File: config.mk
export PLATFORM = ihp-sg13g2
export DESIGN_NAME = packet_detector
export DESIGN_NICKNAME = d
export VERILOG_FILES = /design/src/rtl/leggiero_rx_pkg.sv /design/src/rtl/sync_2ff.sv /design/src/rtl/packet_detector.sv
export SDC_FILE = /design/constraint.sdc
export NUM_CORES = 1
export LEC_CHECK = 0
export BUFFER_PORTS_ARGS = -buffer_cell sg13g2_buf_2
export CORE_UTILIZATION = 60
export CTS_CLUSTER_DIAMETER = 50
export DETAILED_ROUTE_END_ITERATION = 8
export PLACE_DENSITY = 0.86
export SETUP_SLACK_MARGIN = 0.1
export SYNTH_ARGS = -nofsm -noshare
export SYNTH_HDL_FRONTEND = slang
export SYNTH_SLANG_ARGS = --single-unit
File: constraint.sdc
create_clock -name CLK -period 1.9 [get_ports CLK]
set_input_delay 0.095 -clock CLK [delete_from_list [all_inputs] [get_ports CLK]]
set_output_delay 0.095 -clock CLK [all_outputs]
set_load 0.005 [all_outputs]
File: src/rtl/leggiero_rx_pkg.sv
// Shared definitions for the reverse-backscatter receive path: state encodings,
// default timing constants at the 20 MHz system clock, and small helpers.
package leggiero_rx_pkg;

    localparam int DEF_CLK_NS  = 50;
    localparam int DEF_MIN_ON  = 160;
    localparam int DEF_GAP_MAX = 20;
    localparam int DEF_MAX_LEN = 40000;
    localparam int DEF_HOLDOFF = 40;

    // Downstream modulator decision windows (36 us / 40 us, in cycles minus one).
    localparam int MOD_WIN_36US = 719;
    localparam int MOD_WIN_40US = 799;

    localparam logic [2:0] ST_IDLE    = 3'd0;
    localparam logic [2:0] ST_QUALIFY = 3'd1;
    localparam logic [2:0] ST_ACTIVE  = 3'd2;
    localparam logic [2:0] ST_GAP     = 3'd3;
    localparam logic [2:0] ST_HOLDOFF = 3'd4;
    localparam logic [2:0] ST_LOCKOUT = 3'd5;

    typedef enum logic [2:0] {
        S_IDLE    = ST_IDLE,
        S_QUALIFY = ST_QUALIFY,
        S_ACTIVE  = ST_ACTIVE,
        S_GAP     = ST_GAP,
        S_HOLDOFF = ST_HOLDOFF,
        S_LOCKOUT = ST_LOCKOUT
    } pd_state_t;

    function automatic logic [15:0] sat_inc16(input logic [15:0] v);
        return (v == 16'hFFFF) ? v : v + 16'd1;
    endfunction

endpackage

File: src/rtl/sync_2ff.sv
// Two-flop synchroniser for asynchronous comparator outputs; both stages
// clear on a synchronous active-low reset.
module sync_2ff (
    input  logic i_clk,
    input  logic i_rst_n,
    input  logic i_d,
    output logic o_q
);

    logic r_meta;
    logic r_sync;

    always_ff @(posedge i_clk) begin
        if (!i_rst_n) begin
            r_meta <= 1'b0;
            r_sync <= 1'b0;
        end else begin
            r_meta <= i_d;
            r_sync <= r_meta;
        end
    end

    assign o_q = r_sync;

endmodule

File: src/rtl/packet_detector.sv
// Qualifies the envelope-comparator output into a packet-present level with
// burst rejection, dropout bridging, length timeout and a re-arm hold-off.
module packet_detector
    import leggiero_rx_pkg::*;
#(
    parameter int MIN_ON  = DEF_MIN_ON,
    parameter int GAP_MAX = DEF_GAP_MAX,
    parameter int MAX_LEN = DEF_MAX_LEN,
    parameter int HOLDOFF = DEF_HOLDOFF
) (
    input  logic        CLK,
    input  logic        rst_n,
    input  logic        EN,
    input  logic        ENV_IN,
    output logic        DEC_OUT,
    output logic        PKT_DONE,
    output logic        PKT_TIMEOUT,
    output logic [15:0] PKT_LEN,
    output logic [15:0] PKT_CNT,
    output logic [2:0]  o_dbg_state
);

    localparam logic [15:0] MIN_ON_LAST  = 16'(MIN_ON - 1);
    localparam logic [15:0] GAP_LAST     = 16'(GAP_MAX - 1);
    localparam logic [15:0] LEN_LIMIT    = 16'(MAX_LEN);
    localparam logic [15:0] HOLDOFF_LAST = 16'(HOLDOFF - 1);

    logic w_env_s;

    sync_2ff u_sync (
        .i_clk   (CLK),
        .i_rst_n (rst_n),
        .i_d     (ENV_IN),
        .o_q     (w_env_s)
    );

    pd_state_t   r_state,   w_state_nxt;
    logic [15:0] r_cnt,     w_cnt_nxt;
    logic [15:0] r_gap,     w_gap_nxt;
    logic [15:0] r_len,     w_len_nxt;
    logic [15:0] r_pkt_len, w_pkt_len_nxt;
    logic [15:0] r_pkt_cnt, w_pkt_cnt_nxt;
    logic        r_dec,     w_dec_nxt;
    logic        r_done,    w_done_nxt;
    logic        r_timeout, w_timeout_nxt;

    always_ff @(posedge CLK) begin
        if (!rst_n) begin
            r_state   <= S_IDLE;
            r_cnt     <= 16'd0;
            r_gap     <= 16'd0;
            r_len     <= 16'd0;
            r_pkt_len <= 16'd0;
            r_pkt_cnt <= 16'd0;
            r_dec     <= 1'b0;
            r_done    <= 1'b0;
            r_timeout <= 1'b0;
        end else begin
            r_state   <= w_state_nxt;
            r_cnt     <= w_cnt_nxt;
            r_gap     <= w_gap_nxt;
            r_len     <= w_len_nxt;
            r_pkt_len <= w_pkt_len_nxt;
            r_pkt_cnt <= w_pkt_cnt_nxt;
            r_dec     <= w_dec_nxt;
            r_done    <= w_done_nxt;
            r_timeout <= w_timeout_nxt;
        end
    end

    always_comb begin
        w_state_nxt   = r_state;
        w_cnt_nxt     = r_cnt;
        w_gap_nxt     = r_gap;
        w_len_nxt     = r_len;
        w_pkt_len_nxt = r_pkt_len;
        w_pkt_cnt_nxt = r_pkt_cnt;
        w_dec_nxt     = r_dec;
        w_done_nxt    = 1'b0;
        w_timeout_nxt = 1'b0;

        if (!EN) begin
            // Disable abandons any packet silently; the statistics survive.
            w_state_nxt = S_IDLE;
            w_cnt_nxt   = 16'd0;
            w_gap_nxt   = 16'd0;
            w_len_nxt   = 16'd0;
            w_dec_nxt   = 1'b0;
        end else begin
            case (r_state)
                S_IDLE: begin
                    w_cnt_nxt = 16'd0;
                    w_gap_nxt = 16'd0;
                    w_len_nxt = 16'd0;
                    w_dec_nxt = 1'b0;
                    if (w_env_s) begin
                        w_state_nxt = S_QUALIFY;
                        w_cnt_nxt   = 16'd1;
                    end
                end

                S_QUALIFY: begin
                    if (!w_env_s) begin
                        w_state_nxt = S_IDLE;
                        w_cnt_nxt   = 16'd0;
                    end else if (r_cnt == MIN_ON_LAST) begin
                        w_state_nxt = S_ACTIVE;
                        w_dec_nxt   = 1'b1;
                        w_len_nxt   = 16'd1;
                        w_cnt_nxt   = 16'd0;
                        w_gap_nxt   = 16'd0;
                    end else begin
                        w_cnt_nxt = r_cnt + 16'd1;
                    end
                end

                S_ACTIVE, S_GAP: begin
                    // The length limit wins over every other exit, including gap end.
                    if (r_len == LEN_LIMIT) begin
                        w_state_nxt   = S_LOCKOUT;
                        w_dec_nxt     = 1'b0;
                        w_timeout_nxt = 1'b1;
                        w_len_nxt     = 16'd0;
                        w_gap_nxt     = 16'd0;
                    end else if (r_state == S_GAP && !w_env_s && r_gap == GAP_LAST) begin
                        w_state_nxt   = S_HOLDOFF;
                        w_dec_nxt     = 1'b0;
                        w_done_nxt    = 1'b1;
                        w_pkt_len_nxt = r_len;
                        w_pkt_cnt_nxt = sat_inc16(r_pkt_cnt);
                        w_len_nxt     = 16'd0;
                        w_gap_nxt     = 16'd0;
                        w_cnt_nxt     = 16'd0;
                    end else begin
                        w_len_nxt = r_len + 16'd1;
                        if (r_state == S_ACTIVE) begin
                            if (!w_env_s) begin
                                w_state_nxt = S_GAP;
                                w_gap_nxt   = 16'd1;
                            end
                        end else if (w_env_s) begin
                            w_state_nxt = S_ACTIVE;
                            w_gap_nxt   = 16'd0;
                        end else begin
                            w_gap_nxt = r_gap + 16'd1;
                        end
                    end
                end

                S_LOCKOUT: begin
                    if (!w_env_s) begin
                        w_state_nxt = S_HOLDOFF;
                        w_cnt_nxt   = 16'd0;
                    end
                end

                S_HOLDOFF: begin
                    if (r_cnt == HOLDOFF_LAST) begin
                        w_state_nxt = S_IDLE;
                        w_cnt_nxt   = 16'd0;
                    end else begin
                        w_cnt_nxt = r_cnt + 16'd1;
                    end
                end

                default: begin
                    w_state_nxt = S_IDLE;
                    w_cnt_nxt   = 16'd0;
                    w_gap_nxt   = 16'd0;
                    w_len_nxt   = 16'd0;
                    w_dec_nxt   = 1'b0;
                end
            endcase
        end
    end

    assign DEC_OUT     = r_dec;
    assign PKT_DONE    = r_done;
    assign PKT_TIMEOUT = r_timeout;
    assign PKT_LEN     = r_pkt_len;
    assign PKT_CNT     = r_pkt_cnt;
    assign o_dbg_state = r_state;

endmodule

==> Yosys cells after proc, flatten, opt, wreduce, memory -nomap -nowiden <==
Cells that the tools add are included.
{ "totals": {"regBits": 88, "in_bits": 4, "out_inout_bits": 38, "elab_cells": 97} }
{ "classes": {"add_sub_neg": 4, "n_eq_ne": 21, "n_mux": 39, "n_bitwise": 6, "reduce_logical": 16} }
{ "op_table": {"columns": ["operator", "count"], "rows": [
  ["$mux W16", 17],
  ["$pmux W16 S3", 2],
  ["$pmux W16 S5", 1],
  ["$add A16 B1 Y16 const B", 4],
  ["$eq A16 B16 Y1 const B", 2],
  ["$mux W3", 10],
  ["$eq A16 B5 Y1 const B", 1],
  ["$eq A16 B6 Y1 const B", 1],
  ["$eq A16 B8 Y1 const B", 1],
  ["$pmux W3 S5", 1],
  ["$reduce_and A4 Y1", 3],
  ["$ne A2 B2 Y1 const B", 5],
  ["$reduce_and A3 Y1", 3],
  ["$mux W1", 7],
  ["$eq A3 B2 Y1 const B", 2],
  ["$eq A3 B3 Y1 const B", 2],
  ["$ne A3 B3 Y1 const B", 2],
  ["$not A1 Y1", 6],
  ["$reduce_and A6 Y1", 1],
  ["$ne A5 B4 Y1 const B", 1],
  ["$ne A5 B5 Y1 const B", 1],
  ["$reduce_and A5 Y1", 1],
  ["$ne A2 B1 Y1 const B", 2],
  ["$reduce_or A2 Y1", 2],
  ["other kinds (7)", 8]
]} }

==> Logic depth before layout (Yosys ltp) <==
Gate-level depths: netlist of run 1.
{ "logic_depth": {"depth_word": 6, "ltp_mapped": 12, "ltp_nobuf": 6} }

==> Modules after synthesis <==
From an unflattened synthesis of run 1, not the netlist that was laid out.
{ "hier_totals": {"cells_unflattened": 593, "area_unflattened_um2": 9200.7} }
{ "by_module_without_submodules": {"columns": ["mod", "instances", "cells_per_inst", "area_each_um2", "seq_area_each_um2"], "rows": [
  ["packet_detector", 1, 588, 9077.3, 4213.0],
  ["sync_2ff", 1, 5, 123.4, 98.0]
]} }

==> Worst setup path after synthesis of run 1 <==
No wires, ideal clock.
{ "synth_path": {"kind": "register -> register", "startpoint": "reg r_gap[9]", "endpoint": "reg r_pkt_cnt[7] (netlist: PKT_CNT[7])", "setup_time_ps": 124, "t_arrival_ps": 1317, "t_required_ps": 1776, "setup_slack_ps": 459, "stages_incl_launch_ff": 11, "n_path_buf": 4, "synth_period_minus_slack_ps": 1441, "path_cell_list": "dfrbpq_1 buf_8 nor4_2 and4_2 nand4_1 buf_4 or3_1 buf_8 buf_16 or3_1 a21oi_2"} }
{ "synth_via": {"elab_chain_len": 3} }
{ "synth_lines": {"columns": ["element", "line", "source"], "rows": [
  ["start: declaration", "packet_detector.sv:39", "logic [15:0] r_gap, w_gap_nxt;"],
  ["start signal: assignment", "packet_detector.sv:61", "r_gap <= w_gap_nxt;"],
  ["$eq A16 B5 Y1", "packet_detector.sv:125", "end else if (r_state == S_GAP && !w_env_s && r_gap == GAP_LAST) begin"],
  ["$logic_and A1 B1 Y1", "packet_detector.sv:125", null],
  ["$reduce_and A5 Y1 (no source line)", null, null],
  ["end signal: assignment", "packet_detector.sv:64", "r_pkt_cnt <= w_pkt_cnt_nxt;"],
  ["end: declaration", "packet_detector.sv:42", "logic [15:0] r_pkt_cnt, w_pkt_cnt_nxt;"]
]} }
Every way passes these cells.
A chain may end at the register's enable or synchronous reset.

==> Worst setup path in the final report of run 1 <==
{ "layout_path": {"startpoint": "reg r_gap[9]", "endpoint": "reg r_pkt_cnt[4] (netlist: PKT_CNT[4])"} }
Same word-level chain as after synthesis.

==> results by group, run 1 <==
Route
  – Total number of vias: 4598
  – Mean routed wirelength per cell: 21.7 um
  – DR iter-0 viols: about 330
  – Post-route ant nets: 0
  – Drt pass-1 iters: 4
  – Via density: 6.14
  – Total length of routed wires: 16300 um
  – DRC viols: 0

Critical path
  – Critical Path RT: about 2.1 ns
  – Worst-path cell chain: nor4_2 -> and4_2 -> nand4_1 -> buf_2 -> buf_1 -> or3_1 -> buf_1 -> or3_1 -> a21oi_1
  – Critical path depth: 9
  – Worst setup EP type: register
  – Critical path's slowest cell: and4_2
  – CP bufs+invs: 3
  – Worst setup path category: reg -> reg
  – Reg2Reg Depth: 9
  – Slowest stage delay, CP: 0.25 ns
  – CP Max Fanout: 8
  – Startpoint types: register
  – Top delay family on crit path: simple AND/OR/NAND/NOR gates
  – Worst path arrival time: ~1.9 ns

Place
  – Routability cong.: 0.469
  – HPWL Detailed: 12500 um
  – Area after DPL: 10100 sq um
  – # port buffers: between 40 and 50

Power
  – Worst VDD drop: 5290 uV
  – Leak: 331 nW
  – PwrDens: 351 nW/um^2
  – Total power draw: 3.75 mW

Floorplanning
  – DIE HEIGHT: 160 um
  – Die Wd: 160 um
  – Initial Util: 0.625
  – TAP cells: 0
  – Core area: ~15000 sq um
  – # rows: 32
  – Full die area: 25700 sq um
  – Ports: 42

Clock tree
  – Clock root buffer: buf_4
  – CTS H-tree depth: 4
  – CTS sink cnt: 88
  – Clk slew on worst S/H paths: roughly 0.040 ns
  – Number of CTS-inserted buffers: 17
  – Worst-case clock buffer depth: 2
  – CTS tree: done
  – Clk Latency, worst-skew pair: 0.33 ns

STA
  – Pins over their fanout limit: 1
  – Final Hold Vio Count: 0
  – Max Freq: 586 MHz
  – Period utilization: 0.898
  – Setup TNS: 0 ns
  – Worst Skew: approximately 0.005 ns
  – RSZ-0062 raised after global routing: no
  – Worst-Margin Slew: 0.399 ns
  – Slew Limit Headroom: 0.841
  – Setup violators final: 0
  – Period minus WS final: 1.71 ns
  – Max Slew Vio Count: 0

Min path
  – Hold Crit Class: in -> reg
  – Hold Path Cell Cnt: 3

Synthesis
  – Synth Instances: 597
  – Netlist cell types: 36
  – Seq cells post-synth: 88
  – Yosys warns: 1
  – Synth area leaders: dfrbpq_1, a21oi_1, o21ai_1, nand2_1, or3_1
  – Sequential element share of the synthesized area: 0.457
  – Synthesized area: approximately 9400 sq um
  – Synth area leader: dfrbpq_1
  – Mean Syn Cell Area: between 15 and 20 sq um
  – Top-area cell type share of the netlist area: 0.457

Layout
  – Post-Layout Inst Area: 10700 sq um
  – Share of layout cells above drive strength 1: 0.111
  – P&R area growth vs syn: 13.1%
  – Register Area: 4310 sq um
  – Fin nets: between 700 and 800
  – Area of the multi-input gates: 4320 sq um
  – Fill cells: 703
  – # diodes: 0

GRT
  – Initial antenna violation count: 0
  – GRT Overall Usage: 0.0879
  – GR Overflow Total: 0
  – Vias in the first global route: 4476
  – Largest net degree at the start of global routing: 17
  – First-pass GRT wire length: between 20000 and 30000 um

Outcome
  – Violated checks: max-fanout violations
  – Outcome: finished with violations

Flow run
  – MaxCap Viol Count: 0
-- logic make-up after synthesis --
family / count (synthesis) / synth area share
other: 1 / 0.000770
flip-flops: 88 / 0.457
AND/OR/NAND/NOR: 254 / 0.265
XOR/XNOR: 12 / 0.0185
AO/OA/AOI/OAI: 144 / 0.151
multiplexers: 12 / 0.0231
buffers and inverters: 86 / 0.0841
-- placed cells by master, fill, tap and decap left out, types with 3 or more instances in the layout --
cell	n
dfrbpq_1	88
tiehi	88
a21oi_1	60
o21ai_1	54
buf_2	47
inv_1	46
nand2_1	43
nor2_1	39
buf_1	37
nand3_1	26
nor3_1	24
or3_1	23
and2_1	20
nand4_1	16
buf_8	16
a21o_1	13
mux2_1	12
xnor2_1	12
nand2b_1	9
and3_1	9
nor4_2	8
a221oi_1	8
nor2b_1	7
and4_1	6
a22oi_1	6
nor4_1	6
or2_1	6
nor3_2	3
a21oi_2	3
nand3b_1	3
dlygate4sd3_1	3
-- power by group --
part / internal [mW] / switching [mW]
logic: 0.0327 / 0.0768
registers: 2.51 / 0.00394
clock network: 0.647 / 0.475
-- metal layers --
| layer | wire length [um] | vias to the layer above | part of all wire | GRT usage |
|---|---|---|---|---|
| Metal5 | 6 | - | 0.00037 | 0 |
| Metal4 | 715 | 2 | 0.044 | 0.00229 |
| Metal3 | 6490 | 170 | 0.40 | 0.122 |
| Metal2 | 9080 | 2052 | 0.56 | 0.242 |
| Metal1 | - | 2374 | - | - |
-- final cells by class --
type                            instances  share of cell area
Timing Repair Buffer                   88              0.0711
Clock inverter                          8             0.00408
Multi-Input combinational cell        422               0.405
Clock buffer                           17              0.0367
Tie cell                               88              0.0599
Inverter                               38              0.0194
Sequential cell                        88               0.404
-- through the flow --
step                hold WS (ns)   util  setup WS [ns]  instances
finish                    0.0818  0.707          0.194        749
global route              0.0713  0.707         0.0887        749
CTS                       0.0665  0.703          0.124        744
detailed placement         0.255  0.670          0.109        714
global placement           0.254  0.670          0.160        714
floorplan                  0.186      -          0.459        684
-- what timing repair did --
| item | in CTS | in global routing |
|---|---|---|
| setup endpoints to repair | 2 | 32 |
| endpoints found under the hold margin | 3 | 0 |
| gates resized for setup | 0 | 2 |
| pin swaps | 1 | 3 |
| setup buffers | 2 | 5 |
| hold buffers | 3 | 0 |
-- Yosys cell counts, drive strengths merged --
master  instances
and4            7
a22oi           6
a221oi          8
buf            48
nor3           27
xnor2          12
mux2           12
or4             2
and2           20
a21o           13
dfrbpq         88
or2             6
inv            38
nor4           14
a21oi          63
o21ai          54
nand3b          3
nor2           41
nand3          26
nand4          16
tiehi           1
nand2b          9
nand2          43
and3           10
nor2b           7
or3            23
-- state kept, by name (all words and copies together), names as in the netlist --
signal         count
PKT_CNT           16
PKT_LEN           16
r_cnt             16
r_gap             16
r_len             16
o_dbg_state        3
DEC_OUT            1
PKT_DONE           1
PKT_TIMEOUT        1
u_sync.o_q         1
u_sync.r_meta      1
-- final timing paths --
check / endpoint / from / slack [ns]
setup / recovery: PKT_CNT[4]$_SDFFE_PN0P_ / r_gap[9]$_SDFFE_PN0P_ / 0.19
setup reg to reg: PKT_CNT[4]$_SDFFE_PN0P_ / r_gap[9]$_SDFFE_PN0P_ / 0.19
hold / removal: r_cnt[3]$_SDFFE_PN0P_ / EN / 0.08
hold reg to reg: u_sync.o_q$_SDFF_PN0_ / u_sync.r_meta$_SDFF_PN0_ / 0.27
-- worst reg2reg max path, stage delays in order, from the launching register on --
cell and delay (ns):
dfrbpq_1 0.23, nor4_2 0.15, and4_2 0.25, nand4_1 0.13
buf_2 0.12, buf_1 0.07, or3_1 0.24, buf_1 0.17
or3_1 0.15, a21oi_1 0.08
Note: power is estimated with default switching activity, not from simulation.
==> inputs of run 2 (changes only) <==
ABC_AREA = 1   (was not set)
CORE_UTILIZATION = 59   (was 60)
HOLD_SLACK_MARGIN = 0.12   (was not set)
PLACE_DENSITY = 0.85   (was 0.86)
==> run 2 against run 1 <==
Against the previous run:
- the run still ends with max-fanout violations unresolved
- hold slack better by 0.19 ns
- wire length is 10% lower
- non-clock buffer count fell by 21
- sequential share of layout area is 3.1 points higher
- critical path type unchanged
- first-iteration DRC count up 11%
- setup slack better by 0.032 ns
- power up 2.4%
- area after synthesis down 11%
==> results by group, run 2 <==
Outcome
  – Outcome: finished with violations
  – Violated checks: max-fanout violations

STA
  – Hold WS: between 0.2 and 0.3 ns
  – Max Slew Vio Count: 0
  – Period utilization: 0.881
  – Setup TNS: 0 ns
  – Slew Limit Headroom: 0.890
  – Max Freq: 598 MHz
  – Period minus WS final: 1.67 ns
  – RSZ-0062 raised after global routing: no
  – Worst Skew: 0.00383 ns
  – Pins over their fanout limit: 1
  – Worst-Margin Slew: about 0.28 ns
  – Final Hold Vio Count: 0
  – Final Worst Setup Slack: 0.227 ns
  – Setup violators final: 0

Power
  – Switching Share: 0.160
  – Worst VDD drop: 6100 uV
  – Int Pwr: 3.22 mW
  – Total power draw: 3.84 mW
  – Clk network pwr share: 0.290
  – PwrDens: slightly below 400 nW/um^2
  – Logic pwr share: 0.048
  – Leak: a little under 300 nW
  – Sequential power share: 0.661
  – NetSw: between 600 and 700 uW

Synthesis
  – Sequential element share of the synthesized area: 0.515
  – Synth area leaders: dfrbpq_1, nor2_1, a21oi_1, inv_1, nor3_1
  – Top-area cell type share of the netlist area: 0.515
  – Seq cells post-synth: just under 90
  – Synth Instances: 569
  – Netlist cell types: 30
  – Commonest cells in the netlist: dfrbpq_1, inv_1, nor2_1, a21oi_1, nand2_1
  – Synth area leader: dfrbpq_1
  – Synthesized area: 8370 sq um
  – Synth Flop Type: dfrbpq_1
  – Yosys warns: 1
  – Most instantiated library cell after synthesis: dfrbpq_1
  – Mean Syn Cell Area: approximately 15 sq um

Clock tree
  – Clk slew on worst S/H paths: roughly 0.030 ns
  – Clock root buffer: buf_4
  – CTS tree: done
  – Clk Latency, worst-skew pair: around 0.34 ns
  – Number of CTS-inserted buffers: 17
  – CTS sink cnt: 88
  – Worst-case clock buffer depth: 2
  – CTS H-tree depth: 4

Critical path
  – CP bufs+invs: 2
  – R2r startpoint: o_dbg_state[1]$_SDFFE_PN0P_
  – Worst setup EP type: register
  – R2R Setup Slk: around 0.23 ns
  – Startpoint types: register
  – Slowest stage delay, CP: approximately 0.27 ns
  – Top delay family on crit path: simple AND/OR/NAND/NOR gates
  – CP Max Fanout: 7
  – Worst setup path category: reg -> reg
  – Reg2Reg Depth: 10
  – CP startpoint: o_dbg_state[1]$_SDFFE_PN0P_
  – Critical Path RT: 2.12 ns
  – Reg-to-reg endpoint: PKT_CNT[8]$_SDFFE_PN0P_
  – Worst-path cell chain: nand2_2 -> nor2b_2 -> nand3_1 -> nor3_2 -> nand3_1 -> nor3_2 -> buf_1 -> buf_1 -> a21oi_1 -> nor2_1
  – Worst path arrival time: 1.89 ns
  – Critical path's slowest cell: dfrbpq_1

Layout
  – Share of layout cells above drive strength 1: 0.154
  – Post-Layout Inst Area: approximately 9900 sq um
  – Fin cells: 736
  – Most frequent cells in the layout: inv_1, tiehi, dfrbpq_1, nor2_1, a21oi_1
  – P&R area growth vs syn: 18.3%
  – # diodes: 0
  – Fin nets: 734
  – Post-layout util: 0.713
  – Most common cell after layout, fill and taps aside: inv_1

Floorplanning
  – # rows: 31
  – TAP cells: 0
  – Full die area: 23800 sq um
  – Core area: 13900 sq um
  – Ports: 42
  – DIE HEIGHT: 154 um
  – Die Wd: 154 um
  – Initial Util: 0.603

Route
  – Via density: 5.66
  – DR iter-0 viols: 368
  – DRC viols: 0
  – Drt pass-1 iters: 4
  – Mean routed wirelength per cell: ~20 um
  – Post-route ant nets: 0
  – Total number of vias: 4166
  – Total length of routed wires: 14600 um

GRT
  – First-pass GRT wire length: 24100 um
  – Largest net degree at the start of global routing: 17
  – GRT Overall Usage: 0.0868
  – Vias in the first global route: 4000
  – GR Overflow Total: 0
  – Initial antenna violation count: 0

Min path
  – Hold Crit Class: reg -> reg
  – WHS Endpoint: u_sync.o_q$_SDFF_PN0_
  – Hold path startpoint: u_sync.r_meta$_SDFF_PN0_
  – Hold Path Cell Cnt: 2

Place
  – Pre-CTS WS: 0.174 ns
  – Dpl cells: 700
  – # port buffers: 41
  – Area after DPL: 9350 sq um
  – Routability cong.: 0.463
  – HPWL Detailed: 11500 um

Flow run
  – MaxCap Viol Count: 0
[run 2: changes by cell type after synthesis, sizes merged, moves of 10 or more]
cell and delta:
inv +57, buf -36, a21o -10, nor2 +48
mux2 -12, or3 -23, xnor2 -12, o21ai -20
nor3 +23, and2 -17, nand2 +24
[run 2: power groups by stage]
| stage | logic [mW] | registers [mW] | clock network [mW] |
|---|---|---|---|
| 6_report | 0.186 | 2.54 | 1.11 |
| 3_3_place_gp | 0.169 | 2.56 | 0 |
| 5_1_grt | 0.215 | 2.54 | 1.22 |
| 2_1_floorplan | 0.142 | 2.56 | 0 |
| 3_5_place_dp | 0.175 | 2.56 | 0 |
| 4_1_cts | 0.180 | 2.54 | 1.14 |
[run 2: repair_timing]
action | 4_1_cts | 5_1_grt
endpoints found under the setup margin | 0 | 16
setup buffers | 0 | 8
hold buffers | 3 | 0
gates resized for setup | 0 | 3
endpoints found under the hold margin | 17 | 0
[run 2: cells by family (layout without fill, tap and decap cells)]
kind of cell	count (synthesis)	count (layout)	synth area share
AND/OR/NAND/NOR	278	278	0.295
buffers and inverters	107	187	0.0828
AO/OA/AOI/OAI	95	95	0.107
flip-flops	88	88	0.515
other	1	88	0.000867
[run 2: how the worst max path moves through the flow]
stage | slack (ns) | cells past startpoint | endpoint
2_1_floorplan | 0.54 | 12 | PKT_CNT[10]$_SDFFE_PN0P_
6_report | 0.23 | 10 | PKT_CNT[8]$_SDFFE_PN0P_
5_1_grt | 0.09 | 10 | PKT_CNT[8]$_SDFFE_PN0P_
3_5_place_dp | 0.17 | 11 | PKT_CNT[10]$_SDFFE_PN0P_
3_3_place_gp | 0.30 | 10 | PKT_CNT[7]$_SDFFE_PN0P_
4_1_cts | 0.15 | 11 | PKT_CNT[10]$_SDFFE_PN0P_
[run 2: final cells by class]
| type | instances | area (sq um) |
|---|---|---|
| Inverter | 95 | 559 |
| Multi-Input combinational cell | 373 | 3370 |
| Sequential cell | 88 | 4310 |
| Tie cell | 88 | 639 |
| Clock buffer | 17 | 392 |
| Clock inverter | 8 | 43.5 |
| Fill cell | 689 | 3990 |
| Timing Repair Buffer | 67 | 590 |
[run 2: worst register-to-register path: stages, from the launching register on]
cell and delay (ns):
dfrbpq_1 0.27, nand2_2 0.14, nor2b_2 0.09, nand3_1 0.15, nor3_2 0.27, nand3_1 0.19
nor3_2 0.16, buf_1 0.11, buf_1 0.07, a21oi_1 0.05, nor2_1 0.05
[run 2: routing by layer]
| layer | part of all wire | vias up | track usage | wire length [um] |
|---|---|---|---|---|
| Metal4 | 0.057 | 6 | 0.00212 | 837 |
| Metal1 | - | 2172 | - | - |
| Metal2 | 0.55 | 1821 | 0.237 | 7970 |
| Metal5 | 0.0012 | - | 0 | 17 |
| Metal3 | 0.39 | 167 | 0.122 | 5760 |
==> inputs of run 3 (changes only) <==
CORE_MARGIN = 20   (was not set)
==> run 3 against run 2 <==
Against the previous run:
- fmax grew 1.1%
- core utilization grew 2.1 points
- die area grew 6.6%
- the flow still finishes with violations (max-fanout violations)
- largest power group unchanged
- first-iteration DRC count shrank 16%
- setup slack gained 0.018 ns
- global-route usage shrank 0.51 points
- non-clock buffer count shrank 6
- final area shrank 0.38%
- clock skew grew 0.0011 ns
- largest cell class unchanged
- clock power is essentially flat
- final cell count shrank 0.82%
==> results by group, run 3 (synthesized netlist as in run 2, its figures left out) <==
Outcome
  – Outcome: finished with violations
  – Violated checks: max-fanout violations

Layout
  – P&R area growth vs syn: 17.8%
  – Fin nets: 728
  – Share of layout cells above drive strength 1: 0.152
  – Most frequent cells in the layout: inv_1, dfrbpq_1, tiehi, nor2_1, a21oi_1
  – Area of the multi-input gates: 3360 sq um
  – # diodes: 0
  – Register Area: 4310 sq um
  – Post-layout util: 0.734
  – Most common cell after layout, fill and taps aside: inv_1
  – Fill cells: 614

GRT
  – First-pass GRT wire length: 24400 um
  – Largest net degree at the start of global routing: 17
  – GR Overflow Total: 0
  – Initial antenna violation count: 0
  – Vias in the first global route: 4009
  – GRT Overall Usage: 0.0817

Place
  – Routability cong.: 0.521
  – HPWL Detailed: about 12000 um
  – Pre-CTS WS: 0.271 ns
  – # port buffers: between 40 and 50

Clock tree
  – Worst-case clock buffer depth: 2
  – CTS sink cnt: 88
  – CTS H-tree depth: 4
  – Clk Latency, worst-skew pair: ~0.34 ns
  – Clk slew on worst S/H paths: 0.03 ns
  – Clock root buffer: buf_4
  – CTS tree: done
  – Number of CTS-inserted buffers: 17

Floorplanning
  – Initial Util: 0.623
  – DIE HEIGHT: between 150 and 200 um
  – Full die area: 25300 sq um
  – Die Wd: 159 um
  – # rows: 30
  – Core area: 13400 sq um
  – TAP cells: 0
  – Ports: between 40 and 50

STA
  – Setup violators final: 0
  – Pins over their fanout limit: 1
  – Setup TNS: 0 ns
  – Worst Skew: between 0.004 and 0.005 ns
  – Worst-Margin Slew: 0.296 ns
  – Final Hold Vio Count: 0
  – Slew Limit Headroom: 0.882
  – Period utilization: 0.871
  – Max Slew Vio Count: 0
  – Hold WS: approximately 0.27 ns
  – Max Freq: just over 600 MHz
  – Final Worst Setup Slack: between 0.2 and 0.25 ns
  – RSZ-0062 raised after global routing: no
  – Period minus WS final: 1.66 ns

Critical path
  – Worst setup path category: reg -> reg
  – Critical path depth: 10
  – Top delay family on crit path: simple AND/OR/NAND/NOR gates
  – CP endpoint: PKT_LEN[9]$_SDFFE_PN0P_
  – CP startpoint: o_dbg_state[0]$_SDFFE_PN0P_
  – Reg2Reg Depth: 10
  – Startpoint types: register
  – Worst path arrival time: 1.86 ns
  – Critical path's slowest cell: dfrbpq_1
  – Slowest stage delay, CP: about 0.26 ns
  – Worst setup EP type: register
  – Reg-to-reg endpoint: PKT_LEN[9]$_SDFFE_PN0P_
  – CP Max Fanout: 8
  – Worst-path cell chain: inv_4 -> nor2_2 -> nor2b_2 -> nand3_1 -> nor3_2 -> buf_8 -> buf_1 -> buf_1 -> o21ai_1 -> a21oi_1
  – CP bufs+invs: 4
  – R2R Setup Slk: 0.24 ns
  – R2r startpoint: o_dbg_state[0]$_SDFFE_PN0P_
  – Critical Path RT: 2.10 ns
  – CP most frequent cell: buf_1

Route
  – Via density: 5.56
  – Total number of vias: 4062
  – Mean routed wirelength per cell: between 20 and 25 um
  – Post-route ant nets: 0
  – Drt pass-1 iters: 5
  – DRC viols: 0
  – Total length of routed wires: 14700 um
  – DR iter-0 viols: about 300

Power
  – Leak: ~270 nW
  – Total power draw: 3.83 mW
  – Worst VDD drop: 5350 uV
  – PwrDens: 388 nW/um^2

Flow run
  – MaxCap Viol Count: 0

Min path
  – Hold Crit Class: reg -> reg
==> run 3: changes by cell type in the layout (fill, tap and decap cells not counted), sizes merged <==
cell | previous run | this run
buf | 81 | 75
==> run 3: how the worst min path moves through the flow <==
stage	startpoint	end	depth (start not counted)
2_1_floorplan	ENV_IN	u_sync.r_meta$_SDFF_PN0_	2
3_3_place_gp	ENV_IN	u_sync.r_meta$_SDFF_PN0_	3
3_5_place_dp	ENV_IN	u_sync.r_meta$_SDFF_PN0_	3
4_1_cts	ENV_IN	u_sync.r_meta$_SDFF_PN0_	4
5_1_grt	ENV_IN	u_sync.r_meta$_SDFF_PN0_	4
6_report	u_sync.r_meta$_SDFF_PN0_	u_sync.o_q$_SDFF_PN0_	2
==> run 3: what timing repair did <==
item                                    in CTS  in global routing
setup buffers                                0                  1
endpoints found under the setup margin       0                  2
endpoints found under the hold margin       12                  0
hold buffers                                 3                  0
gates resized for setup                      0                  0
==> run 3: per-layer routing <==
metal / part of all wire / wire (um) / track usage
Metal2: 0.55 / 8100 / 0.225
Metal3: 0.39 / 5750 / 0.113
Metal4: 0.055 / 804 / 0.00267
Metal5: 0.0012 / 17 / 0
==> run 3: where the power goes <==
group          switching [mW]  total (mW)  internal [mW]
clock                   0.458        1.11          0.647
sequential             0.0137        2.54           2.52
combinational           0.132       0.182         0.0499
total                   0.604        3.83           3.22
==> run 3: cell type report <==
type                    instances  share of cell area
repair buffers                 61              0.0568
multi-input cells             373               0.341
clock buffers                  17              0.0397
flip-flops and latches         88               0.437
tie cells                      88              0.0647
clock inverters                 8             0.00441
inverters                      95              0.0566
==> run 3: worst min-delay path, delay by kind of cell (launching register included) <==
family,cells,cell delay [ns]
buffers and inverters,1,0.03
DFF,1,0.17
and+or+nand+nor,1,0.04
==> run 3: stage by stage <==
step / area (sq um) / instances
floorplan: 9000 / 656
global placement: 9360 / 701
detailed placement: 9360 / 701
CTS: 9840 / 729
global route: 9860 / 730
finish: 9860 / 730
